This run uses the IHP SG13G2 PDK with a modified .lib file. The gates' delay, capacitance and power values were changed, so the results differ from those of the original IHP SG13G2. The other PDK files (.lef, .gds, wire RC) are unchanged.

## config.mk

```make
export PLATFORM = ihp-sg13g2
export DESIGN_NAME = uc_multiciclo_flat
export DESIGN_NICKNAME = d
export VERILOG_FILES = /design/src/rtl/uc_multiciclo_if.sv /design/src/rtl/uc_multiciclo.sv /design/src/flat_wrapper.sv
export SDC_FILE = /design/constraint.sdc
export NUM_CORES = 1
export LEC_CHECK = 0
export BUFFER_PORTS_ARGS = -buffer_cell sg13g2_buf_2
export CAP_MARGIN = 20
export CORE_MARGIN = 18
export CORE_UTILIZATION = 35
export DETAILED_ROUTE_END_ITERATION = 12
export LIB_FILES = /design/modified/sg13g2_stdcell_typ_1p20V_25C.lib
export PLACE_DENSITY = 0.57
export SETUP_SLACK_MARGIN = 0.5
export SLEW_MARGIN = 0
export SYNTH_ARGS = -nofsm -noshare
export SYNTH_HDL_FRONTEND = slang
export SYNTH_SLANG_ARGS = --single-unit
```

## constraint.sdc

```tcl
create_clock -name clk -period 0.97 [get_ports clk]
set_input_delay 0.097 -clock clk [delete_from_list [all_inputs] [get_ports clk]]
set_output_delay 0.097 -clock clk [all_outputs]
set_load 0.03 [all_outputs]
```

## src/rtl/uc_multiciclo_if.sv

```systemverilog
// uc_multiciclo_if: instruction fields, datapath flags and control strobes between the control unit and the MIPS datapath.
interface uc_multiciclo_if;
    logic [5:0]  Opcode;
    logic [5:0]  Funct;
    logic [31:0] Bvalue;
    logic        overflow;
    logic        overflow2;
    logic        PCWrite;
    logic        PCWriteCond;
    logic        IRWrite;
    logic        RegWrite;
    logic        AluOutWrite;
    logic        EPCWrite;
    logic        HIWrite;
    logic        LOWrite;
    logic        CauseWrite;
    logic        initMult;
    logic        initDiv;
    logic        AluSrcA;
    logic        MemReadOrWrite;
    logic [1:0]  PCSource;
    logic [1:0]  IorD;
    logic [1:0]  RegDst;
    logic [1:0]  MemToReg;
    logic [1:0]  AluSrcB;
    logic [2:0]  AluOp;
    logic [1:0]  BranchOp;
    logic [1:0]  ExceptionAddress;
    logic [1:0]  INTCause;

    modport master (
        input  Opcode, Funct, Bvalue, overflow, overflow2,
        output PCWrite, PCWriteCond, IRWrite, RegWrite, AluOutWrite, EPCWrite, HIWrite, LOWrite,
               CauseWrite, initMult, initDiv, AluSrcA, MemReadOrWrite, PCSource, IorD, RegDst,
               MemToReg, AluSrcB, AluOp, BranchOp, ExceptionAddress, INTCause
    );

    modport slave (
        output Opcode, Funct, Bvalue, overflow, overflow2,
        input  PCWrite, PCWriteCond, IRWrite, RegWrite, AluOutWrite, EPCWrite, HIWrite, LOWrite,
               CauseWrite, initMult, initDiv, AluSrcA, MemReadOrWrite, PCSource, IorD, RegDst,
               MemToReg, AluSrcB, AluOp, BranchOp, ExceptionAddress, INTCause
    );
endinterface

```

## src/rtl/uc_multiciclo.sv

```systemverilog
// uc_multiciclo: Moore multicycle control unit for the MIPS subset with memory/muldiv wait counting and precise exceptions.
module uc_multiciclo #(
    parameter int MEM_WAIT      = 2,
    parameter int MULDIV_CYCLES = 32,
    parameter bit ENABLE_MULDIV = 1'b1
) (
    input logic            clk,
    input logic            reset,
    uc_multiciclo_if.master u
);
    localparam int MAXC = (MEM_WAIT > MULDIV_CYCLES) ? MEM_WAIT : MULDIV_CYCLES;
    localparam int CW   = (MAXC > 1) ? $clog2(MAXC) : 1;
    localparam logic [CW-1:0] MEM_LAST = CW'(MEM_WAIT - 1);
    localparam logic [CW-1:0] MD_LAST  = CW'(MULDIV_CYCLES - 1);

    typedef enum logic [4:0] {
        FETCH, DECODE, EXEC_R, WB_R, EXEC_I, WB_I, BRANCH, ADDR, MEM_RD, WB_LW,
        MEM_WR, JUMP, MD_CHK, MD_INIT, MD_WAIT, MD_WB, EXC, EXC_RD, EXC_JMP
    } state_t;

    state_t          state_q, state_d;
    logic [CW-1:0]   cnt_q, cnt_d;
    logic            sel_q, sel_d;
    logic [1:0]      cause_q, cause_d;

    // sel_q remembers the one bit each path needs later: sub, bne, sw or div
    logic r_type, f_add, f_sub, f_mul, f_div, mem_last, md_last;
    assign r_type   = u.Opcode == 6'h00;
    assign f_add    = r_type && u.Funct == 6'h20;
    assign f_sub    = r_type && u.Funct == 6'h22;
    assign f_mul    = ENABLE_MULDIV && r_type && u.Funct == 6'h18;
    assign f_div    = ENABLE_MULDIV && r_type && u.Funct == 6'h1a;
    assign mem_last = cnt_q == MEM_LAST;
    assign md_last  = cnt_q == MD_LAST;

    always_ff @(posedge clk or posedge reset) begin
        if (reset) begin
            state_q <= FETCH;
            cnt_q   <= '0;
            sel_q   <= 1'b0;
            cause_q <= 2'b00;
        end else begin
            state_q <= state_d;
            cnt_q   <= cnt_d;
            sel_q   <= sel_d;
            cause_q <= cause_d;
        end
    end

    always_comb begin
        state_d = state_q;
        sel_d   = sel_q;
        cause_d = cause_q;
        case (state_q)
            FETCH:   state_d = mem_last ? DECODE : FETCH;
            DECODE: begin
                sel_d   = r_type ? (f_sub | f_div) : (u.Opcode == 6'h05 || u.Opcode == 6'h2b);
                cause_d = 2'b00;
                if (f_add || f_sub)                          state_d = EXEC_R;
                else if (f_mul || f_div)                     state_d = MD_CHK;
                else if (u.Opcode == 6'h08)                  state_d = EXEC_I;
                else if (u.Opcode == 6'h04 || u.Opcode == 6'h05) state_d = BRANCH;
                else if (u.Opcode == 6'h23 || u.Opcode == 6'h2b) state_d = ADDR;
                else if (u.Opcode == 6'h02)                  state_d = JUMP;
                else                                         state_d = EXC;
            end
            EXEC_R: begin
                cause_d = 2'b01;
                state_d = u.overflow ? EXC : WB_R;
            end
            EXEC_I: begin
                cause_d = 2'b01;
                state_d = u.overflow ? EXC : WB_I;
            end
            ADDR:    state_d = sel_q ? MEM_WR : MEM_RD;
            MEM_RD:  state_d = mem_last ? WB_LW : MEM_RD;
            MD_CHK: begin
                cause_d = 2'b10;
                state_d = (sel_q && u.Bvalue == 32'd0) ? EXC : MD_INIT;
            end
            MD_INIT: state_d = MD_WAIT;
            MD_WAIT: begin
                cause_d = 2'b01;
                state_d = md_last ? ((!sel_q && u.overflow2) ? EXC : MD_WB) : MD_WAIT;
            end
            EXC:     state_d = EXC_RD;
            EXC_RD:  state_d = mem_last ? EXC_JMP : EXC_RD;
            default: state_d = FETCH;
        endcase
        cnt_d = (state_d == state_q) ? cnt_q + 1'b1 : '0;
    end

    always_comb begin
        u.PCWrite          = 1'b0;
        u.PCWriteCond      = 1'b0;
        u.IRWrite          = 1'b0;
        u.RegWrite         = 1'b0;
        u.AluOutWrite      = 1'b0;
        u.EPCWrite         = 1'b0;
        u.HIWrite          = 1'b0;
        u.LOWrite          = 1'b0;
        u.CauseWrite       = 1'b0;
        u.initMult         = 1'b0;
        u.initDiv          = 1'b0;
        u.AluSrcA          = 1'b0;
        u.MemReadOrWrite   = 1'b0;
        u.PCSource         = 2'b00;
        u.IorD             = 2'b00;
        u.RegDst           = 2'b00;
        u.MemToReg         = 2'b00;
        u.AluSrcB          = 2'b00;
        u.AluOp            = 3'b000;
        u.BranchOp         = 2'b00;
        u.ExceptionAddress = 2'b00;
        u.INTCause         = 2'b00;
        if (!reset) begin
            case (state_q)
                FETCH: begin
                    u.AluSrcB = 2'b01;
                    u.AluOp   = 3'b001;
                    u.IRWrite = mem_last;
                    u.PCWrite = mem_last;
                end
                DECODE: begin
                    u.AluSrcB     = 2'b11;
                    u.AluOp       = 3'b001;
                    u.AluOutWrite = 1'b1;
                end
                EXEC_R: begin
                    u.AluSrcA     = 1'b1;
                    u.AluOp       = sel_q ? 3'b010 : 3'b001;
                    u.AluOutWrite = 1'b1;
                end
                WB_R: begin
                    u.RegDst   = 2'b01;
                    u.RegWrite = 1'b1;
                end
                EXEC_I, ADDR: begin
                    u.AluSrcA     = 1'b1;
                    u.AluSrcB     = 2'b10;
                    u.AluOp       = 3'b001;
                    u.AluOutWrite = 1'b1;
                end
                WB_I:    u.RegWrite = 1'b1;
                BRANCH: begin
                    u.AluSrcA     = 1'b1;
                    u.AluOp       = 3'b010;
                    u.PCWriteCond = 1'b1;
                    u.PCSource    = 2'b01;
                    u.BranchOp    = {1'b0, sel_q};
                end
                MEM_RD:  u.IorD = 2'b01;
                WB_LW: begin
                    u.MemToReg = 2'b01;
                    u.RegWrite = 1'b1;
                end
                MEM_WR: begin
                    u.IorD           = 2'b01;
                    u.MemReadOrWrite = 1'b1;
                end
                JUMP: begin
                    u.PCWrite  = 1'b1;
                    u.PCSource = 2'b10;
                end
                MD_INIT: begin
                    u.initMult = !sel_q;
                    u.initDiv  = sel_q;
                end
                MD_WB: begin
                    u.HIWrite = 1'b1;
                    u.LOWrite = 1'b1;
                end
                EXC: begin
                    u.EPCWrite         = 1'b1;
                    u.AluSrcB          = 2'b01;
                    u.AluOp            = 3'b010;
                    u.CauseWrite       = 1'b1;
                    u.INTCause         = cause_q;
                    u.ExceptionAddress = cause_q;
                end
                // the vector fetch needs the vector select held while memory answers
                EXC_RD: begin
                    u.IorD             = 2'b10;
                    u.ExceptionAddress = cause_q;
                end
                EXC_JMP: begin
                    u.PCWrite  = 1'b1;
                    u.PCSource = 2'b11;
                end
                default: ;
            endcase
        end
    end
endmodule

```

## src/flat_wrapper.sv

```systemverilog
// flat-port wrapper written by rule: the top's interface ports become plain ports
module uc_multiciclo_flat 
#(
    parameter int MEM_WAIT      = 2,
    parameter int MULDIV_CYCLES = 32,
    parameter bit ENABLE_MULDIV = 1'b1
)
  (clk, reset, u_Opcode, u_Funct, u_Bvalue, u_overflow, u_overflow2, u_PCWrite, u_PCWriteCond, u_IRWrite, u_RegWrite, u_AluOutWrite, u_EPCWrite, u_HIWrite, u_LOWrite, u_CauseWrite, u_initMult, u_initDiv, u_AluSrcA, u_MemReadOrWrite, u_PCSource, u_IorD, u_RegDst, u_MemToReg, u_AluSrcB, u_AluOp, u_BranchOp, u_ExceptionAddress, u_INTCause);
  uc_multiciclo_if u_i ();
  input logic clk;
  input logic reset;
  input wire logic [$bits(u_i.Opcode)-1:0] u_Opcode;
  input wire logic [$bits(u_i.Funct)-1:0] u_Funct;
  input wire logic [$bits(u_i.Bvalue)-1:0] u_Bvalue;
  input wire logic [$bits(u_i.overflow)-1:0] u_overflow;
  input wire logic [$bits(u_i.overflow2)-1:0] u_overflow2;
  output wire logic [$bits(u_i.PCWrite)-1:0] u_PCWrite;
  output wire logic [$bits(u_i.PCWriteCond)-1:0] u_PCWriteCond;
  output wire logic [$bits(u_i.IRWrite)-1:0] u_IRWrite;
  output wire logic [$bits(u_i.RegWrite)-1:0] u_RegWrite;
  output wire logic [$bits(u_i.AluOutWrite)-1:0] u_AluOutWrite;
  output wire logic [$bits(u_i.EPCWrite)-1:0] u_EPCWrite;
  output wire logic [$bits(u_i.HIWrite)-1:0] u_HIWrite;
  output wire logic [$bits(u_i.LOWrite)-1:0] u_LOWrite;
  output wire logic [$bits(u_i.CauseWrite)-1:0] u_CauseWrite;
  output wire logic [$bits(u_i.initMult)-1:0] u_initMult;
  output wire logic [$bits(u_i.initDiv)-1:0] u_initDiv;
  output wire logic [$bits(u_i.AluSrcA)-1:0] u_AluSrcA;
  output wire logic [$bits(u_i.MemReadOrWrite)-1:0] u_MemReadOrWrite;
  output wire logic [$bits(u_i.PCSource)-1:0] u_PCSource;
  output wire logic [$bits(u_i.IorD)-1:0] u_IorD;
  output wire logic [$bits(u_i.RegDst)-1:0] u_RegDst;
  output wire logic [$bits(u_i.MemToReg)-1:0] u_MemToReg;
  output wire logic [$bits(u_i.AluSrcB)-1:0] u_AluSrcB;
  output wire logic [$bits(u_i.AluOp)-1:0] u_AluOp;
  output wire logic [$bits(u_i.BranchOp)-1:0] u_BranchOp;
  output wire logic [$bits(u_i.ExceptionAddress)-1:0] u_ExceptionAddress;
  output wire logic [$bits(u_i.INTCause)-1:0] u_INTCause;
  assign u_i.Opcode = u_Opcode;
  assign u_i.Funct = u_Funct;
  assign u_i.Bvalue = u_Bvalue;
  assign u_i.overflow = u_overflow;
  assign u_i.overflow2 = u_overflow2;
  assign u_PCWrite = u_i.PCWrite;
  assign u_PCWriteCond = u_i.PCWriteCond;
  assign u_IRWrite = u_i.IRWrite;
  assign u_RegWrite = u_i.RegWrite;
  assign u_AluOutWrite = u_i.AluOutWrite;
  assign u_EPCWrite = u_i.EPCWrite;
  assign u_HIWrite = u_i.HIWrite;
  assign u_LOWrite = u_i.LOWrite;
  assign u_CauseWrite = u_i.CauseWrite;
  assign u_initMult = u_i.initMult;
  assign u_initDiv = u_i.initDiv;
  assign u_AluSrcA = u_i.AluSrcA;
  assign u_MemReadOrWrite = u_i.MemReadOrWrite;
  assign u_PCSource = u_i.PCSource;
  assign u_IorD = u_i.IorD;
  assign u_RegDst = u_i.RegDst;
  assign u_MemToReg = u_i.MemToReg;
  assign u_AluSrcB = u_i.AluSrcB;
  assign u_AluOp = u_i.AluOp;
  assign u_BranchOp = u_i.BranchOp;
  assign u_ExceptionAddress = u_i.ExceptionAddress;
  assign u_INTCause = u_i.INTCause;
  uc_multiciclo #(.MEM_WAIT(MEM_WAIT), .MULDIV_CYCLES(MULDIV_CYCLES), .ENABLE_MULDIV(ENABLE_MULDIV)) u_core (.clk(clk), .reset(reset), .u(u_i));
endmodule
```

## ihp-sg13g2_excerpts/config.mk

```make
# From ihp-sg13g2/config.mk (excerpt)
# The design's config.mk overrides what is set with ?=.
export DONT_USE_CELLS += \
sg13g2_lgcp_1 \
sg13g2_sighold \
sg13g2_slgcp_1 \
sg13g2_dfrbp_2
export MIN_ROUTING_LAYER    ?= Metal2
export MAX_ROUTING_LAYER    ?= Metal5
```

## ihp-sg13g2_excerpts/tech.lef

```lef
# From ihp-sg13g2/lef/sg13g2_tech.lef (excerpt)
LAYER Metal2
  TYPE ROUTING ;
  DIRECTION VERTICAL ;
  PITCH 0.48 ;
  WIDTH 0.20 ;
END Metal2
LAYER Metal3
  TYPE ROUTING ;
  DIRECTION HORIZONTAL ;
  PITCH 0.42 ;
  WIDTH 0.20 ;
END Metal3
LAYER Metal4
  TYPE ROUTING ;
  DIRECTION VERTICAL ;
  PITCH 0.48 ;
  WIDTH 0.20 ;
END Metal4
LAYER Metal5
  TYPE ROUTING ;
  DIRECTION HORIZONTAL ;
  PITCH 0.42 ;
  WIDTH 0.20 ;
END Metal5
# From ihp-sg13g2/lef/sg13g2_stdcell.lef (excerpt)
SITE CoreSite
  CLASS CORE ;
  SIZE 0.48 BY 3.78 ;
END CoreSite
```

## ihp-sg13g2_excerpts/setRC.tcl

```tcl
# From ihp-sg13g2/setRC.tcl (excerpt)
# kohm/um and pF/um, for estimates until the routed wires are extracted.
set_layer_rc -layer Metal2 -resistance 2.53519E-03 -capacitance 1.69121E-04
set_layer_rc -layer Metal3 -resistance 1.54329E-03 -capacitance 1.82832E-04
set_layer_rc -layer Metal4 -resistance 6.31424E-04 -capacitance 1.66454E-04
set_layer_rc -layer Metal5 -resistance 6.84051E-04 -capacitance 8.57431E-05
set_wire_rc -signal -resistance 2.07259E-03 -capacitance 1.73072E-04
set_wire_rc -clock -resistance 2.48603E-03 -capacitance 1.44812E-04
```

## ihp-sg13g2_excerpts/modified/cells.lib

```liberty
/* modified .lib: these are not the original PDK's values */
/* Excerpt of the modified library that the flow read. It holds, for a selection of cell families,
   the type with the most instances after synthesis (run 1). It also covers part of the worst setup
   path after layout (run 1). Some of that path's arcs have their delay table, with only the index
   points near the path's slews and loads. Further tables are examples, with their first few index
   points only. Other cells, attributes and tables are omitted. */
/* /design/modified/sg13g2_stdcell_typ_1p20V_25C.lib (modified) */
library (sg13g2_stdcell_typ_1p20V_25C) {
  delay_model : table_lookup;
  capacitive_load_unit (1,pf);
  leakage_power_unit : "1pW";
  time_unit : "1ns";
  voltage_unit : "1V";
  nom_voltage : 1.2;
  power_lut_template (POWER_7x7ds1) {
    variable_1 : input_transition_time;
    variable_2 : total_output_net_capacitance;
  }
  lu_table_template (TIMING_DELAY_7x7ds1) {
    variable_1 : input_net_transition;
    variable_2 : total_output_net_capacitance;
  }
  power_lut_template (passive_POWER_7x1ds1) {
    variable_1 : input_transition_time;
  }
  cell (sg13g2_a21oi_1) {
    area : 9.072;
    cell_leakage_power : 161.413;
    pin (Y) {
      direction : "output";
      function : "!((A1*A2)+B1)";
      timing () {
        related_pin : "A1";
        timing_sense : negative_unate;
        timing_type : combinational;
        cell_rise (TIMING_DELAY_7x7ds1) {
          index_1 ("0.0186, 0.0966");
          index_2 ("0.001, 0.0234");
          values ( \
            "0.0426883, 0.16262", \
            "0.0661095, 0.192157" \
          );
        }
      }
    }
    pin (A1) {
      direction : "input";
      capacitance : 0.00316462;
    }
    pin (A2) {
      direction : "input";
      capacitance : 0.00320196;
    }
    pin (B1) {
      direction : "input";
      capacitance : 0.0030222;
    }
  }
  cell (sg13g2_and2_1) {
    area : 9.072;
    cell_leakage_power : 276.596;
    pin (X) {
      direction : "output";
      function : "(A*B)";
      timing () {
        related_pin : "A";
        timing_sense : positive_unate;
        timing_type : combinational;
        cell_rise (TIMING_DELAY_7x7ds1) {
          index_1 ("0.0186, 0.0966");
          index_2 ("0.001, 0.0234, 0.039");
          values ( \
            "0.0603307, 0.122925, 0.162694", \
            "0.0896234, 0.153103, 0.192804" \
          );
        }
      }
    }
    pin (A) {
      direction : "input";
      capacitance : 0.00211032;
    }
    pin (B) {
      direction : "input";
      capacitance : 0.00210498;
    }
  }
  cell (sg13g2_buf_1) {
    area : 7.2576;
    cell_leakage_power : 147.825;
    pin (X) {
      direction : "output";
      function : "A";
    }
    pin (A) {
      direction : "input";
      capacitance : 0.00205968;
    }
  }
  cell (sg13g2_buf_4) {
    area : 14.5152;
    pin (X) {
      direction : "output";
      function : "A";
      timing () {
        related_pin : "A";
        timing_sense : positive_unate;
        timing_type : combinational;
        cell_rise (TIMING_DELAY_7x7ds1) {
          index_1 ("0.0186, 0.0966");
          index_2 ("0.001, 0.0936");
          values ( \
            "0.0524384, 0.108389", \
            "0.0832959, 0.140122" \
          );
        }
      }
    }
    pin (A) {
      direction : "input";
      capacitance : 0.00336896;
    }
  }
  cell (sg13g2_dfrbpq_1) {
    area : 48.9888;
    cell_leakage_power : 622.83;
    pin (Q) {
      direction : "output";
      function : "IQ";
    }
    pin (CLK) {
      direction : "input";
      capacitance : 0.00285277;
      internal_power () {
        rise_power (passive_POWER_7x1ds1) {
          index_1 ("0.0186, 0.0966");
          values ( \
            "0.0115991, 0.0111935" \
          );
        }
      }
    }
    pin (D) {
      direction : "input";
      capacitance : 0.00146221;
    }
    pin (RESET_B) {
      direction : "input";
      capacitance : 0.00523926;
    }
    ff (IQ,IQN) {
      clear : "RESET_B'";
      clocked_on : "CLK";
      next_state : "D";
    }
  }
  cell (sg13g2_dfrbpq_2) {
    area : 50.8032;
    pin (Q) {
      direction : "output";
      function : "IQ";
      timing () {
        related_pin : "CLK";
        timing_sense : non_unate;
        timing_type : rising_edge;
        cell_rise (TIMING_DELAY_7x7ds1) {
          index_1 ("0.0186, 0.0966");
          index_2 ("0.001, 0.0468");
          values ( \
            "0.0971378, 0.138762", \
            "0.118916, 0.160535" \
          );
        }
      }
    }
    pin (CLK) {
      direction : "input";
      capacitance : 0.00286243;
    }
    pin (D) {
      direction : "input";
      capacitance : 0.00146598;
    }
    pin (RESET_B) {
      direction : "input";
      capacitance : 0.00528464;
    }
    ff (IQ,IQN) {
      clear : "RESET_B'";
      clocked_on : "CLK";
      next_state : "D";
    }
  }
  cell (sg13g2_inv_1) {
    area : 5.4432;
    cell_leakage_power : 74.9738;
    pin (Y) {
      direction : "output";
      function : "!(A)";
      timing () {
        related_pin : "A";
        timing_sense : negative_unate;
        timing_type : combinational;
        cell_rise (TIMING_DELAY_7x7ds1) {
          index_1 ("0.0186, 0.0966, 0.174");
          index_2 ("0.001, 0.0234");
          values ( \
            "0.0121332, 0.0500892", \
            "0.0235017, 0.0751536", \
            "0.029181, 0.0950077" \
          );
        }
      }
    }
    pin (A) {
      direction : "input";
      capacitance : 0.0028101;
    }
  }
  cell (sg13g2_mux2_1) {
    area : 18.144;
    cell_leakage_power : 391.679;
    pin (X) {
      direction : "output";
      function : "(!S*A0)+(S*A1)";
      timing () {
        related_pin : "A0";
        timing_sense : positive_unate;
        timing_type : combinational;
        cell_rise (TIMING_DELAY_7x7ds1) {
          index_1 ("0.0186, 0.0966");
          index_2 ("0.001, 0.0234, 0.039");
          values ( \
            "0.0443246, 0.0839456, 0.10885", \
            "0.0642493, 0.104057, 0.129016" \
          );
        }
      }
    }
    pin (A0) {
      direction : "input";
      capacitance : 0.00278055;
    }
    pin (A1) {
      direction : "input";
      capacitance : 0.00288461;
    }
    pin (S) {
      direction : "input";
      capacitance : 0.00505031;
    }
  }
  cell (sg13g2_nand2_1) {
    area : 7.2576;
    cell_leakage_power : 96.6823;
    pin (Y) {
      direction : "output";
      function : "!(A*B)";
      internal_power () {
        related_pin : "B";
        rise_power (POWER_7x7ds1) {
          index_1 ("0.0186, 0.0966");
          index_2 ("0.001, 0.0234");
          values ( \
            "0.00249359, 0.0026822", \
            "0.00229858, 0.00250818" \
          );
        }
      }
    }
    pin (A) {
      direction : "input";
      capacitance : 0.00256848;
    }
    pin (B) {
      direction : "input";
      capacitance : 0.00265053;
    }
  }
  cell (sg13g2_nand4_1) {
    area : 10.8864;
    pin (Y) {
      direction : "output";
      function : "!(A*B*C*D)";
      timing () {
        related_pin : "D";
        timing_sense : negative_unate;
        timing_type : combinational;
        cell_rise (TIMING_DELAY_7x7ds1) {
          index_1 ("0.0186, 0.0966");
          index_2 ("0.001, 0.0234, 0.039");
          values ( \
            "0.0215314, 0.0630731, 0.0908958", \
            "0.0425745, 0.0906929, 0.118793" \
          );
        }
      }
    }
    pin (A) {
      direction : "input";
      capacitance : 0.00255522;
    }
    pin (B) {
      direction : "input";
      capacitance : 0.0026792;
    }
    pin (C) {
      direction : "input";
      capacitance : 0.00269587;
    }
    pin (D) {
      direction : "input";
      capacitance : 0.00266941;
    }
  }
  cell (sg13g2_nor2_1) {
    area : 7.2576;
    cell_leakage_power : 89.5574;
    pin (Y) {
      direction : "output";
      function : "!(A+B)";
      internal_power () {
        related_pin : "B";
        rise_power (POWER_7x7ds1) {
          index_1 ("0.0186, 0.0966");
          index_2 ("0.001, 0.0234");
          values ( \
            "0.00328496, 0.00389937", \
            "0.00316228, 0.00352688" \
          );
        }
      }
    }
    pin (A) {
      direction : "input";
      capacitance : 0.00291905;
    }
    pin (B) {
      direction : "input";
      capacitance : 0.0028023;
    }
  }
  cell (sg13g2_nor4_2) {
    area : 21.7728;
    pin (Y) {
      direction : "output";
      function : "!(A+B+C+D)";
      timing () {
        related_pin : "A";
        timing_sense : negative_unate;
        timing_type : combinational;
        cell_rise (TIMING_DELAY_7x7ds1) {
          index_1 ("0.0186, 0.0966, 0.174");
          index_2 ("0.001, 0.0468, 0.078");
          values ( \
            "0.0967475, 0.335919, 0.49633", \
            "0.118894, 0.358544, 0.519531", \
            "0.133383, 0.375539, 0.536708" \
          );
        }
      }
    }
    pin (A) {
      direction : "input";
      capacitance : 0.00552852;
    }
    pin (B) {
      direction : "input";
      capacitance : 0.00548847;
    }
    pin (C) {
      direction : "input";
      capacitance : 0.00544518;
    }
    pin (D) {
      direction : "input";
      capacitance : 0.00531261;
    }
  }
  cell (sg13g2_o21ai_1) {
    area : 9.072;
    cell_leakage_power : 172.23;
    pin (Y) {
      direction : "output";
      function : "!((A1+A2)*B1)";
      timing () {
        related_pin : "A1";
        timing_sense : negative_unate;
        timing_type : combinational;
        cell_fall (TIMING_DELAY_7x7ds1) {
          index_1 ("0.0186, 0.0966");
          index_2 ("0.001, 0.0234");
          values ( \
            "0.0291959, 0.0890719", \
            "0.0461237, 0.11123" \
          );
        }
      }
    }
    pin (A1) {
      direction : "input";
      capacitance : 0.0034727;
    }
    pin (A2) {
      direction : "input";
      capacitance : 0.00344082;
    }
    pin (B1) {
      direction : "input";
      capacitance : 0.00330592;
    }
  }
  cell (sg13g2_or2_1) {
    area : 9.072;
    cell_leakage_power : 186.13;
    pin (X) {
      direction : "output";
      function : "(A+B)";
      timing () {
        related_pin : "A";
        timing_sense : positive_unate;
        timing_type : combinational;
        cell_rise (TIMING_DELAY_7x7ds1) {
          index_1 ("0.0186, 0.0966, 0.174");
          index_2 ("0.001, 0.0234");
          values ( \
            "0.0467844, 0.101543", \
            "0.0776302, 0.132823", \
            "0.0975225, 0.153437" \
          );
        }
      }
    }
    pin (A) {
      direction : "input";
      capacitance : 0.00204906;
    }
    pin (B) {
      direction : "input";
      capacitance : 0.00190661;
    }
  }
  cell (sg13g2_tielo) {
    area : 7.2576;
    cell_leakage_power : 68.8391;
    pin (L_LO) {
      direction : "output";
      function : "0";
    }
  }
  cell (sg13g2_xor2_1) {
    area : 14.5152;
    cell_leakage_power : 262.44;
    pin (X) {
      direction : "output";
      function : "(A^B)";
      timing () {
        related_pin : "A";
        timing_sense : non_unate;
        timing_type : combinational;
        cell_rise (TIMING_DELAY_7x7ds1) {
          index_1 ("0.0186, 0.0966");
          index_2 ("0.001, 0.0234");
          values ( \
            "0.035823, 0.116307", \
            "0.0532772, 0.136498" \
          );
        }
      }
    }
    pin (A) {
      direction : "input";
      capacitance : 0.00517074;
    }
    pin (B) {
      direction : "input";
      capacitance : 0.00462205;
    }
  }
}
```

# results with the modified .lib
# After elaboration in Yosys (flattened, before gate mapping)
# Index checks and enable logic that the tools add are counted.
[word_totals]
in_bits = 48
out_inout_bits = 32
register_bits = 13
[op_classes]
n_bitwise = 1
addsub = 1
eq_ne = 31
n_reduce_logical = 27
mux = 60
[ops]
columns = ["operator", "n"]
rows = [
  ["$mux 5", 12],
  ["$pmux 5 s11", 1],
  ["$eq 5x4->1 const B", 8],
  ["$logic_not 32->1", 1],
  ["$mux 1", 27],
  ["$mux 2", 13],
  ["$eq 6x6->1 const B", 4],
  ["$eq 5x3->1 const B", 4],
  ["$eq 5x5->1 const B", 4],
  ["$pmux 2 s3", 3],
  ["$eq 6x3->1 const B", 2],
  ["$eq 6x5->1 const B", 2],
  ["$reduce_or 2->1", 6],
  ["$reduce_or 4->1", 3],
  ["$eq 5x1->1 const B", 2],
  ["$eq 5x2->1 const B", 2],
  ["$pmux 3 s3", 1],
  ["$eq 6x2->1 const B", 1],
  ["$eq 6x4->1 const B", 1],
  ["$logic_and 1x1->1", 6],
  ["$logic_not 6->1", 1],
  ["$reduce_or 3->1", 2],
  ["$add 5x1->5 const B", 1],
  ["$eq 5x5->1", 1],
  ["other kinds (8)", 12],
]

# Depth between registers and ports, before layout
# Gate-level depths: netlist (run 1).
[depth]
word_depth = 10
depth_mapped = 9
ltp_nobuf = 7

# Worst setup path before layout (run 1)
# OpenSTA, ideal clock, no wires.
[synth_timing]
path_type = "register to output"
start = "reg u_core.state_q[2]"
end = "out u_INTCause[0]"
setup_slack_ps = -189
t_required_ps = 873
path_stages_with_launch = 6
t_arrival_ps = 1062
path_cell_list = "dfrbpq_1 > buf_1 > nor2_1 > nand2_1 > nor4_1 > and2_1"
[synth_between]
elab_chain_cells = 3
[synth_lines]
columns = ["element", "line_no", "rtl"]
rows = [
  ["start, declared", "uc_multiciclo.sv:21", "state_t state_q, state_d;"],
  ["start signal, assigned", "uc_multiciclo.sv:43", "state_q <= state_d;"],
  ["$eq 5x5->1", "uc_multiciclo.sv:117", "case (state_q)"],
  ["$mux 2", "uc_multiciclo.sv:117", ""],
  ["$mux 2", "uc_multiciclo.sv:116", "if (!reset) begin"],
  ["end, declared", "flat_wrapper.sv:38", "output wire logic [$bits(u_i.INTCause)-1:0] u_INTCause;"],
]
# No other way between the ends.

# Final worst setup path (run 1)
[layout_timing]
start = "reg u_core.state_q[2]"
end = "reg u_core.cnt_q[0]"
[layout_between]
elab_chain_cells = 4
elab_cells_between_ends = 14
cone_classes = "eq/ne (11); mux (2); reduce/logical (1)"
[layout_lines]
columns = ["element", "line_no", "rtl"]
rows = [
  ["$eq 5x5->1 (tied with other cells)", "uc_multiciclo.sv:54", "case (state_q)"],
  ["$pmux 5 s11", "uc_multiciclo.sv:54", ""],
  ["$eq 5x5->1 (*)", "uc_multiciclo.sv:90", "cnt_d = (state_d == state_q) ? cnt_q + 1'b1 : '0;"],
  ["$mux 5 (*)", "uc_multiciclo.sv:90", ""],
  ["via u_core.cnt_d[0]", "uc_multiciclo.sv:22", "logic [CW-1:0] cnt_q, cnt_d;"],
  ["end signal, assigned", "uc_multiciclo.sv:44", "cnt_q <= cnt_d;"],
  ["end, declared", "uc_multiciclo.sv:22", ""],
]
# The timed path passes the listed nets; every way through them passes the cells marked *.
# A chain may end at the register's enable or synchronous reset.

# Cells and area after synthesis (run 1), for the excerpt's cell types
[synth_cells_by_type]
columns = ["cell_type", "n", "total_area_um2"]
rows = [
  ["nor2_1", 23, 166.9],
  ["nand2_1", 21, 152.4],
  ["buf_1", 15, 108.9],
  ["dfrbpq_1", 13, 636.9],
  ["o21ai_1", 13, 117.9],
  ["and2_1", 12, 108.9],
  ["a21oi_1", 9, 81.6],
  ["inv_1", 9, 49.0],
  ["nand4_1", 7, 76.2],
  ["or2_1", 5, 45.4],
  ["xor2_1", 3, 43.5],
  ["nor4_2", 2, 43.5],
  ["mux2_1", 1, 18.1],
  ["buf_4", 1, 14.5],
  ["tielo", 1, 7.3],
  ["types not in the excerpt (17)", 100, 1070.2],
  ["all cells", 235, 2741.3],
]

# Cell delays on the worst setup path of the routed design (run 1)
# With extracted wires. A load is pins plus wire; the timer also models wire resistance, so a delay can differ from the table's value at that load.
[layout_launch]
path_type = "register to register"
launch_clk_at_ns = 0.1269
[layout_arcs]
columns = ["cell_type", "pins", "edges", "input_wire_delay_ns", "in_slew_ns", "fanout", "output_load_pF", "arc_delay_ns"]
rows = [
  ["dfrbpq_2", "CLK->Q", "rise->rise", 0.0000, 0.0378, 7, 0.0444, 0.1411],
  ["buf_8", "A->X", "rise->rise", 0.0011, 0.0578, 2, 0.0100, 0.0580],
  ["nand3b_1", "B->Y", "rise->fall", 0.0001, 0.0152, 2, 0.0095, 0.0672],
  ["buf_2", "A->X", "fall->fall", 0.0001, 0.0638, 1, 0.0141, 0.0738],
  ["buf_8", "A->X", "fall->fall", 0.0003, 0.0257, 3, 0.0299, 0.0565],
  ["nor4_2", "A->Y", "fall->rise", 0.0002, 0.0194, 2, 0.0135, 0.1622],
  ["nand2b_1", "B->Y", "rise->fall", 0.0002, 0.1475, 2, 0.0139, 0.0870],
  ["nand4_1", "D->Y", "fall->rise", 0.0003, 0.0655, 1, 0.0077, 0.0477],
  ["o21ai_1", "A1->Y", "rise->fall", 0.0001, 0.0389, 1, 0.0068, 0.0494],
  ["nand3_1", "A->Y", "fall->rise", 0.0001, 0.0370, 1, 0.0082, 0.0334],
  ["buf_4", "A->X", "rise->rise", 0.0001, 0.0349, 5, 0.0289, 0.0755],
  ["nor3_1", "B->Y", "rise->fall", 0.0007, 0.0330, 1, 0.0021, 0.0307],
]
[layout_path_end]
t_arrival_ns = 1.0128
t_required_ns = 1.0284
setup_slack_ns = 0.0156

# results with the modified .lib
==> results.py, run 1 <==
metrics = {
    "outcome": {
        "status": "completed",
    },
    "clocking": {
        "insertion_delay_ns": 0.13,
        "path_clk_slew_ns": 0.04,
        "clockBufferDepth": 2,
        "cts_sinks": 13,
        "cts.hold.buffers_added": 0,
        "htreeDepth": 1,
        "cts_root_buf": "buf_4",
        "cts_buffers": 3,
        "cts_tree": "done",
    },
    "drt": {
        "postRouteWirelength_mm": 11.08,
        "ant_nets": 0,
        "drt_first_pass_iters": 4,
        "vias_per_cell": 6.128,
        "wl_per_cell_um": 27.30,
        "vias": 2488,
        "first_iter_violations": 211,
        "drc_errors": 0,
    },
    "die": {
        "die-width_um": 124.5,
        "tap_cells": 0,
        "core_sq_um": 7637,
        "start_util_pct": 35.90,
        "dieArea_sq_um": 15500,
        "boundaryPins": 80,
        "fp.dieH_um": 124.5,
        "core.rowCount": 23,
    },
    "placement": {
        "dpl.cell_count": 335,
        "routabilityCongestion": 0.6100,
        "placed_cell_area_sq_um": 3814,
        "io_buffers": 75,
        "dp_hpwl_mm": 6.943,
    },
    "global_route": {
        "antenna_found_initial": 0,
        "grt_pass1_vias": 2302,
        "grt_max_degree": 9,
        "grt_pass1_wl_mm": 14.77,
        "grt_usage_pct": 8.226,
        "grt_remaining_overflow": 0,
    },
    "setup_path": {
        "r2r_slack_ns": 0.02,
        "end_kind": "flip-flop",
        "startpoint": "u_core.state_q[2]",
        "r2r-end": "u_core.cnt_q[0]",
        "worstPathMaxFanout": 7,
        "crit_required_ns": 1.03,
        "cp.arrival_ns": 1.01,
        "reg2reg_from": "u_core.state_q[2]",
        "start_kind": "flip-flop",
        "critPathKind": "reg2reg",
        "reg2regPathDepth": 11,
        "crit_end": "u_core.cnt_q[0]",
    },
    "logic_synthesis": {
        "synthFlopType": "dfrbpq_1",
        "syn_area_sq_um": 2742,
        "ys_seq_area_share_pct": 23.23,
        "avgSynthCellArea_sq_um": 11.67,
        "syn_inst": 235,
        "synth-seq-cells": 13,
        "ys_warn_count": 1,
        "yosys.cell_types.count": 32,
    },
    "power": {
        "total_leakage_power_nw": 253.9,
        "ir_drop_uv": 6009,
        "pwr_density_cell_nw_per_um2": 905.5,
    },
    "finish": {
        "n_fill_cell": 310,
        "final_area_sq_um": 5579,
        "utilization_pct": 73.06,
        "syn_to_final_growth_pct": 103.5,
        "drive_gt1_share_pct": 53.20,
        "final_cells": 406,
        "nets": 455,
        "diodes": 0,
    },
    "timing": {
        "finalMaxSlewViolations": 0,
        "grt_setup_unrepaired": "yes",
        "drv_fanout": 0,
        "setup_viol": 0,
        "period_minus_slack_ns": 0.9544,
        "fin_crit_sh_pct": 98.39,
        "fin_tns_setup_ns": 0,
        "finClkSkew_ns": 0.003078,
        "whs_ns": 0.1559,
        "hold_viol": 0,
        "relSlewSlack_pct": 92.98,
        "worst_slew_pin_slew_ns": 0.1760,
        "fmax_mhz": 1048,
    },
    "flow_run": {
        "maxCapViolations": 0,
    },
    "worst_hold_path": {
        "hp-class": "in2reg",
    },
}
how the worst min path moves through the flow:
stage,cells past startpoint,end,start
2_1_floorplan,1,u_core.cnt_q[0],u_core.cnt_q[0]
3_3_place_gp,1,u_core.cnt_q[0],u_core.cnt_q[0]
3_5_place_dp,1,u_core.cnt_q[0],u_core.cnt_q[0]
4_1_cts,4,u_core.state_q[2],u_overflow
5_1_grt,3,u_core.sel_q,u_Funct[1]
6_report,3,u_core.sel_q,u_Funct[1]
cell type report:
class                      instances  area (sq um)  area share, %
tie                                4         29.03         0.5203
inverter                           9         58.06          1.041
multi-input combinational        192          2248          40.29
sequential                        13         653.2          11.71
clock inverter                     1         5.443        0.09756
timing repair buffer             184          2542          45.56
clock buffer                       3         43.55         0.7805
kinds of logic (layout without fill, tap and decap cells):
| family | count (synthesis) | in the layout | synth area share, % |
|---|---|---|---|
| DFF | 13 | 13 | 23.23 |
| and+or+nand+nor | 147 | 147 | 50.10 |
| xor gates and xnor gates | 5 | 5 | 2.648 |
| muxes | 1 | 1 | 0.6619 |
| buffers and inverters | 29 | 197 | 8.141 |
| other | 1 | 4 | 0.2648 |
| AOI/OAI and AO/OA | 39 | 39 | 14.95 |
placed cells by master (no fill, tap or decap), drive strengths merged, types with 4 or more instances in the layout:
cell type | netlist | final
nor2 | 23 | 23
a21oi | 11 | 11
dfrbpq | 13 | 13
nor4 | 22 | 22
or2 | 5 | 5
inv | 9 | 10
nor2b | 9 | 9
nand2b | 8 | 8
a22oi | 7 | 7
tielo | 1 | 4
and2 | 12 | 12
o21ai | 13 | 13
nand4 | 7 | 7
nor3 | 16 | 16
buf | 20 | 187
a21o | 6 | 6
nand3 | 14 | 14
nand2 | 21 | 21
layer usage:
layer	wire length (um)	track usage, %	vias up	part of all wire (%)
Metal5	0	0	-	0
Metal4	820	0	0	7.4
Metal3	4385	12.19	120	40
Metal2	5876	21.99	1182	53
Metal1	-	-	1186	-
critical path, stage by stage (launching register included):
cell      delay, ns
dfrbpq_2       0.14
buf_8          0.06
nand3b_1       0.07
buf_2          0.07
buf_8          0.06
nor4_2         0.16
nand2b_1       0.09
nand4_1        0.05
o21ai_1        0.05
nand3_1        0.03
buf_4          0.08
nor3_1         0.03
flip-flops by register name, summed over array words and instances (netlist names):
| register | flops |
|---|---|
| u_core.cnt_q | 5 |
| u_core.state_q | 5 |
| u_core.cause_q | 2 |
| u_core.sel_q | 1 |
where the power goes:
| group | internal [mW] | total [mW] | switching (mW) |
|---|---|---|---|
| sequential | 0.962 | 1.05 | 0.0899 |
| combinational | 2.30 | 3.74 | 1.44 |
| clock | 0.141 | 0.260 | 0.118 |
| total | 3.40 | 5.05 | 1.65 |
synthesized netlist by cell type, types with 2 or more instances:
master	n	share of area, %
a21o_1	6	2.8
a21oi_1	9	3.0
a21oi_2	2	1.1
a221oi_1	2	1.1
a22oi_1	7	2.8
and2_1	12	4.0
and4_1	3	1.6
buf_1	15	4.0
buf_2	3	0.99
dfrbpq_1	13	23
inv_1	9	1.8
nand2_1	21	5.6
nand2b_1	8	2.6
nand3_1	14	4.6
nand3b_1	3	1.4
nand4_1	7	2.8
nor2_1	23	6.1
nor2b_1	9	3.0
nor3_1	16	5.3
nor4_1	20	7.9
nor4_2	2	1.6
o21ai_1	13	4.3
or2_1	5	1.7
or4_1	2	1.1
xnor2_1	2	1.1
xor2_1	3	1.6
timing repair:
item                                    4_1_cts  5_1_grt
endpoints found under the setup margin       49       41
pin swaps                                    31       34
setup buffers                                40       27
resized for setup                           120       56
stage by stage:
step | setup slack (ns) | power [mW]
after floorplan | 0.1085 | 2.708
after global placement | 0.02524 | 2.991
after detailed placement | 0.01288 | 3.007
after CTS | 0.09068 | 4.273
after global routing | -0.03198 | 5.261
final | 0.01561 | 5.052
Note: power is estimated with default switching activity, not from simulation.
==> run 2: changes to the inputs <==
--- a/config.mk
+++ b/config.mk
@@ -5,6 +5,7 @@
 export SDC_FILE = /design/constraint.sdc
 export NUM_CORES = 1
 export LEC_CHECK = 0
+export ABC_AREA = 1
 export BUFFER_PORTS_ARGS = -buffer_cell sg13g2_buf_2
 export CAP_MARGIN = 20
 export CORE_MARGIN = 18
# results with the modified .lib
==> run 2 against run 1 <==
Global-route usage down 1.3 points. Area after synthesis up 0.73%. Utilization down 15 points. Register-to-register slack better by 0.21 ns. Clock power down 2%. Power down 30%. Final cell count up 3.9%. First-iteration DRC count down 37%. Synthesized cell count up 23%. Critical path type is now reg2out. Critical endpoint is now u_RegWrite. Largest cell class is now multi-input combinational cells. Highest routed layer unchanged.
==> results.py, run 2 <==
metrics = {
    "die": {
        "tap_cells": 0,
        "die-width_um": 124.8,
        "core_sq_um": 7679,
        "fp.dieH_um": 124.8,
        "dieArea_sq_um": 15580,
        "boundaryPins": 80,
        "start_util_pct": 35.96,
        "core.rowCount": 23,
    },
    "global_route": {
        "grt_usage_pct": 6.887,
        "grt_pass1_wl_mm": 12.53,
        "grt_max_degree": 9,
        "grt_remaining_overflow": 0,
        "grt_pass1_vias": 2039,
        "antenna_found_initial": 0,
    },
    "logic_synthesis": {
        "syn_area_sq_um": 2762,
        "synth-seq-cells": 13,
        "yosys-top-cells-count": "76 x inv_1, 58 x nand2_1, 38 x nand3_1",
        "synthTopCellsByArea": "dfrbpq_1 23%, nand2_1 15%, inv_1 15%",
        "yosys.cell_count.top_type": "inv_1",
        "ys_seq_area_share_pct": 23.06,
        "yosys.area.top_type_share_pct": 23.06,
        "yosys.cell_types.count": 23,
        "synth_top_area_cell": "dfrbpq_1",
        "avgSynthCellArea_sq_um": 9.555,
        "synthFlopType": "dfrbpq_1",
        "syn_inst": 289,
        "ys_warn_count": 1,
    },
    "finish": {
        "drive_gt1_share_pct": 41.47,
        "top_regs": "u_core.cnt_q: 5 flops, u_core.state_q: 5 flops, u_core.cause_q: 2 flops",
        "layout_commonest_cell": "buf_2",
        "syn_to_final_growth_pct": 61.56,
        "diodes": 0,
        "final_cells": 422,
        "utilization_pct": 58.10,
        "final_area_sq_um": 4462,
        "nets": 471,
        "layout_common_cells": "67 x buf_2, 61 x inv_1, 40 x buf_1",
    },
    "drt": {
        "wl_per_cell_um": 18.82,
        "top_layer": "Metal4",
        "dr_wl_metal4_um": 289,
        "wl_metal3_mm": 3.264,
        "ant_nets": 0,
        "drt_first_pass_iters": 4,
        "wl_metal2_mm": 4.388,
        "vias_per_cell": 4.818,
        "postRouteWirelength_mm": 7.943,
        "first_iter_violations": 133,
        "drc_errors": 0,
        "vias": 2033,
    },
    "setup_path": {
        "critPathKind": "reg2out",
        "max_stage_delay_ns": 0.12,
        "crit_required_ns": 0.87,
        "crit_slowest_cell": "dfrbpq_2",
        "crit_chain": "inv_1 -> nand2_2 -> inv_1 -> nand2_2 -> nor2_2 -> or3_1 -> buf_8",
        "end_kind": "output pin",
        "startpoint": "u_core.state_q[1]",
        "worstPathMaxFanout": 5,
        "cp.arrival_ns": 0.68,
        "reg2reg_from": "u_core.state_q[2]",
        "start_kind": "flip-flop",
    },
    "power": {
        "pwr_density_cell_nw_per_um2": 792.1,
        "ir_drop_uv": 15370,
        "total_leakage_power_nw": 280.2,
    },
    "clocking": {
        "cts_root_buf": "buf_4",
        "clockBufferDepth": 2,
        "htreeDepth": 1,
        "cts_buffers": 3,
        "cts_sinks": 13,
        "insertion_delay_ns": 0.13,
        "cts_tree": "done",
        "path_clk_slew_ns": 0.04,
        "cts.hold.buffers_added": 0,
    },
    "worst_hold_path": {
        "hp-class": "in2reg",
        "min_from": "u_Funct[1]",
    },
    "timing": {
        "drv_fanout": 0,
        "fin_crit_sh_pct": 80.17,
        "period_minus_slack_ns": 0.7777,
        "finClkSkew_ns": 0.001966,
        "worst_slew_pin_slew_ns": 0.1700,
        "hold_viol": 0,
        "finalMaxSlewViolations": 0,
        "fin_tns_setup_ns": 0,
        "grt_setup_unrepaired": "yes",
        "fmax_mhz": 1286,
        "relSlewSlack_pct": 93.22,
        "setup_viol": 0,
    },
    "placement": {
        "io_buffers": 75,
        "dpl.cell_count": 365,
        "routabilityCongestion": 0.5000,
        "placed_cell_area_sq_um": 3576,
        "dp_hpwl_mm": 6.235,
    },
    "outcome": {
        "status": "completed",
    },
    "flow_run": {
        "maxCapViolations": 0,
    },
}
==> run 2: changes by cell type after synthesis, sizes merged, moves of 12 or more <==
| cell | previous run | this run |
|---|---|---|
| nor3 | 16 | 3 |
| nor4 | 22 | 0 |
| nand2 | 21 | 65 |
| nand3 | 14 | 38 |
| buf | 20 | 6 |
| and2 | 12 | 0 |
| nor2 | 23 | 39 |
| inv | 9 | 83 |
==> run 2: logic make-up (layout without fill, tap and decap cells) <==
logic type | after synthesis | count (layout) | synth area share [%]
AOI/OAI and AO/OA | 10 | 10 | 3.614
xor gates and xnor gates | 4 | 4 | 2.102
buffers and inverters | 89 | 219 | 18.53
DFF | 13 | 13 | 23.06
other | 1 | 4 | 0.2628
and+or+nand+nor | 172 | 172 | 52.43
==> run 2: power by group <==
part           switching, mW  internal [mW]
Combinational           1.02           1.14
Sequential             0.104           1.01
Clock                  0.115          0.141
Total                   1.24           2.29
==> run 2: through the flow <==
step | total power, mW | hold slack (ns) | setup slack [ns]
floorplan | 2.215 | 0.1655 | 0.2803
global placement | 2.624 | 0.1775 | 0.1749
detailed placement | 2.627 | 0.1791 | 0.1818
CTS | 3.463 | 0.1379 | 0.2265
global route | 3.776 | 0.1474 | 0.1428
finish | 3.534 | 0.1387 | 0.1923
==> run 2: worst paths after layout <==
path | endpoint | slack [ns] | cells after the start
min in group asynchronous | u_core.state_q[1] | 0.26 | 3
max reg2reg | u_core.cnt_q[1] | 0.23 | 14
max | u_RegWrite | 0.19 | 7
max in group asynchronous | u_core.cnt_q[1] | 0.51 | 4
min | u_core.sel_q | 0.14 | 5
min reg2reg | u_core.cause_q[1] | 0.18 | 2
==> run 2: final cells by class <==
| class | instances | area [sq um] |
|---|---|---|
| fill | 475 | 3217 |
| multi-input combinational | 186 | 1747 |
| timing repair buffer | 132 | 1479 |
| sequential | 13 | 649.6 |
| inverter | 83 | 508.0 |
| clock buffer | 3 | 43.55 |
| tie | 4 | 29.03 |
| clock inverter | 1 | 5.443 |
==> run 2: repair_timing <==
action | CTS | global route
resized for setup | 71 | 11
hold endpoints to repair | 0 | 0
setup endpoints to repair | 41 | 46
setup buffers | 47 | 6
pin swaps | 34 | 19
==> run 2: per-layer routing <==
metal | GRT usage, % | vias to the layer above
Metal5 | 0 | -
Metal4 | 0.1517 | 0
Metal3 | 10.39 | 43
Metal2 | 17.99 | 864
Metal1 | - | 1126
==> run 2: worst max-delay path: cells and delay by family (launching register included) <==
kind          cells  cell delay (ns)
flops             1             0.12
buf+inv           3             0.13
simple gates      4             0.29
==> run 3: changes to the inputs <==
--- a/config.mk
+++ b/config.mk
@@ -5,7 +5,7 @@
 export SDC_FILE = /design/constraint.sdc
 export NUM_CORES = 1
 export LEC_CHECK = 0
-export ABC_AREA = 1
+export ABC_AREA = 0
 export BUFFER_PORTS_ARGS = -buffer_cell sg13g2_buf_2
 export CAP_MARGIN = 20
 export CORE_MARGIN = 18
==> constraint.sdc (replaced) <==
create_clock -name clk -period 0.8 [get_ports clk]
set_input_delay 0.08 -clock clk [delete_from_list [all_inputs] [get_ports clk]]
set_output_delay 0.08 -clock clk [all_outputs]
set_load 0.03 [all_outputs]
# results with the modified .lib
==> run 3 against run 2 <==
The flow now finishes with violations (negative setup slack). Via count increased by 27%. Non-clock buffer count increased by 99. First-iteration DRC count increased by 41%. Sequential share of layout area decreased by 3.1 points. Clock power increased by 24%. Global-route usage increased by 1.9 points. Die area decreased by 0.51%. Sequential cell count unchanged. Clock-buffer cell count unchanged. Clock skew increased by 0.00093 ns.
==> results.py, run 3 (synthesis results as in run 1) <==
metrics = {
    "global_route": {
        "grt_util_metal2_pct": 24.85,
        "gr-usage-metal4_pct": 0,
        "grt_pass1_vias": 2426,
        "grt_usage_pct": 8.789,
        "antenna_found_initial": 0,
        "grt.busiest_layer": "Metal2",
        "grt_max_degree": 9,
        "grt_util_metal3_pct": 12.01,
        "grt_remaining_overflow": 0,
        "grt_pass1_wl_mm": 15.78,
    },
    "drt": {
        "drc_errors": 0,
        "vias_per_cell": 5.713,
        "wl_per_cell_um": 25.09,
        "postRouteWirelength_mm": 11.37,
        "first_iter_violations": 187,
        "ant_nets": 0,
        "vias": 2588,
        "drt_first_pass_iters": 4,
    },
    "power": {
        "p_clk_share_pct": 5.4,
        "p_int_mw": 3.904,
        "total_leakage_power_nw": 231.9,
        "pwr_density_cell_nw_per_um2": 1035,
        "power_frac_seq_pct": 21.3,
        "finalPower_mw": 5.884,
        "power_switching_mw": 1.980,
        "combPwrFrac_pct": 73.3,
        "ir_drop_uv": 8026,
        "power_switching_share_pct": 33.65,
    },
    "timing": {
        "grt_setup_unrepaired": "yes",
        "fmax_mhz": 1080,
        "period_minus_slack_ns": 0.9256,
        "hold_viol": 0,
        "worst_slack_ns": -0.1256,
        "drv_fanout": 0,
        "finalMaxSlewViolations": 0,
        "relSlewSlack_pct": 93.39,
        "worst_slew_pin_slew_ns": 0.1658,
        "setup_viol": 26,
        "finClkSkew_ns": 0.002898,
        "fin_crit_sh_pct": 115.7,
    },
    "finish": {
        "layout_commonest_cell": "buf_1",
        "top_regs": "u_core.cnt_q: 5 flops, u_core.state_q: 5 flops, u_core.cause_q: 2 flops",
        "nets": 502,
        "regArea_sq_um": 649.6,
        "drive_gt1_share_pct": 48.57,
        "syn_to_final_growth_pct": 107.3,
        "final_cells": 453,
        "n_fill_cell": 343,
        "layout_common_cells": "95 x buf_1, 89 x buf_2, 41 x buf_8",
        "diodes": 0,
        "multi_input_area_sq_um": 2250,
    },
    "die": {
        "boundaryPins": 80,
        "core_sq_um": 7637,
        "core.rowCount": 23,
        "start_util_pct": 35.90,
        "dieArea_sq_um": 15500,
        "die-width_um": 124.5,
        "fp.dieH_um": 124.5,
        "tap_cells": 0,
    },
    "setup_path": {
        "crit_required_ns": 0.85,
        "worstPathMaxFanout": 8,
        "r2r_slack_ns": -0.13,
        "start_kind": "flip-flop",
        "critPathKind": "reg2reg",
        "reg2regPathDepth": 8,
        "reg2reg_from": "u_core.state_q[0]",
        "end_kind": "flip-flop",
        "r2r-end": "u_core.cnt_q[4]",
        "cp.arrival_ns": 0.98,
    },
    "clocking": {
        "cts_root_buf": "buf_4",
        "cts.hold.buffers_added": 0,
        "htreeDepth": 1,
        "insertion_delay_ns": 0.13,
        "clockBufferDepth": 2,
        "cts_sinks": 13,
        "cts_buffers": 3,
        "path_clk_slew_ns": 0.04,
        "cts_tree": "done",
    },
    "worst_hold_path": {
        "hold_depth": 3,
        "min_from": "u_Funct[1]",
        "hp-class": "in2reg",
        "whs_endpoint": "u_core.sel_q",
    },
    "placement": {
        "io_buffers": 75,
        "routabilityCongestion": 0.5792,
        "dpl.cell_count": 400,
        "dp_hpwl_mm": 7.515,
    },
    "flow_run": {
        "maxCapViolations": 0,
    },
    "outcome": {
        "status": "finished with violations",
        "violations": "negative setup slack",
    },
}
-- run 3: power by group through the flow --
| stage | clock network [mW] | registers [mW] | logic (mW) |
|---|---|---|---|
| after detailed placement | 0 | 1.23 | 2.70 |
| final | 0.317 | 1.25 | 4.31 |
| after global routing | 0.344 | 1.27 | 4.54 |
| after global placement | 0 | 1.23 | 2.69 |
| after floorplan | 0 | 1.22 | 2.05 |
| after CTS | 0.313 | 1.25 | 3.79 |
-- run 3: layout make-up --
type | count | area share (%)
clock buffers | 3 | 0.7660
clock inverters | 1 | 0.09575
inverters | 9 | 1.117
multi-input cells | 192 | 39.58
flip-flops and latches | 13 | 11.43
tie cells | 4 | 0.5107
repair buffers | 231 | 46.50
-- run 3: stage by stage --
step	setup WS, ns	TNS (ns)	hold WS [ns]	area [sq um]	util (%)
after floorplan	-0.04518	-0.2406	0.1712	3141	-
after detailed placement	-0.1557	-0.9448	0.2110	4300	56.31
final	-0.1256	-1.474	0.1301	5685	74.44
after global routing	-0.1661	-2.838	0.1414	5685	74.44
after global placement	-0.1155	-0.7566	0.2128	4300	56.31
after CTS	-0.09000	-0.7293	0.1354	5374	70.37
-- run 3: critical path, stage by stage (launching register included) --
cell	delay, ns
dfrbpq_2	0.12
buf_8	0.06
and2_1	0.07
a21o_1	0.11
a22oi_1	0.11
nand3_1	0.10
nor3_2	0.09
a21oi_2	0.08
nor3_2	0.10
-- run 3: how the worst max path moves through the flow --
stage / startpoint / cells after the start / to
3_3_place_gp: u_Bvalue[3] / 8 / u_core.cnt_q[2]
4_1_cts: u_core.state_q[0] / 8 / u_core.cnt_q[4]
3_5_place_dp: u_Bvalue[21] / 8 / u_core.cnt_q[4]
6_report: u_core.state_q[0] / 8 / u_core.cnt_q[4]
5_1_grt: u_core.state_q[0] / 8 / u_core.cnt_q[3]
2_1_floorplan: u_core.state_q[4] / 5 / u_INTCause[0]
-- run 3: metal layers --
layer | routed length [um] | vias to the layer above
Metal4 | 677 | 0
Metal3 | 4228 | 90
Metal1 | - | 1292
Metal2 | 6460 | 1206
Metal5 | 0 | -
-- run 3: what timing repair did --
action	CTS	global route
setup buffers	36	13
endpoints found under the setup margin	48	48
pin swaps	31	30
gates resized for setup	122	35
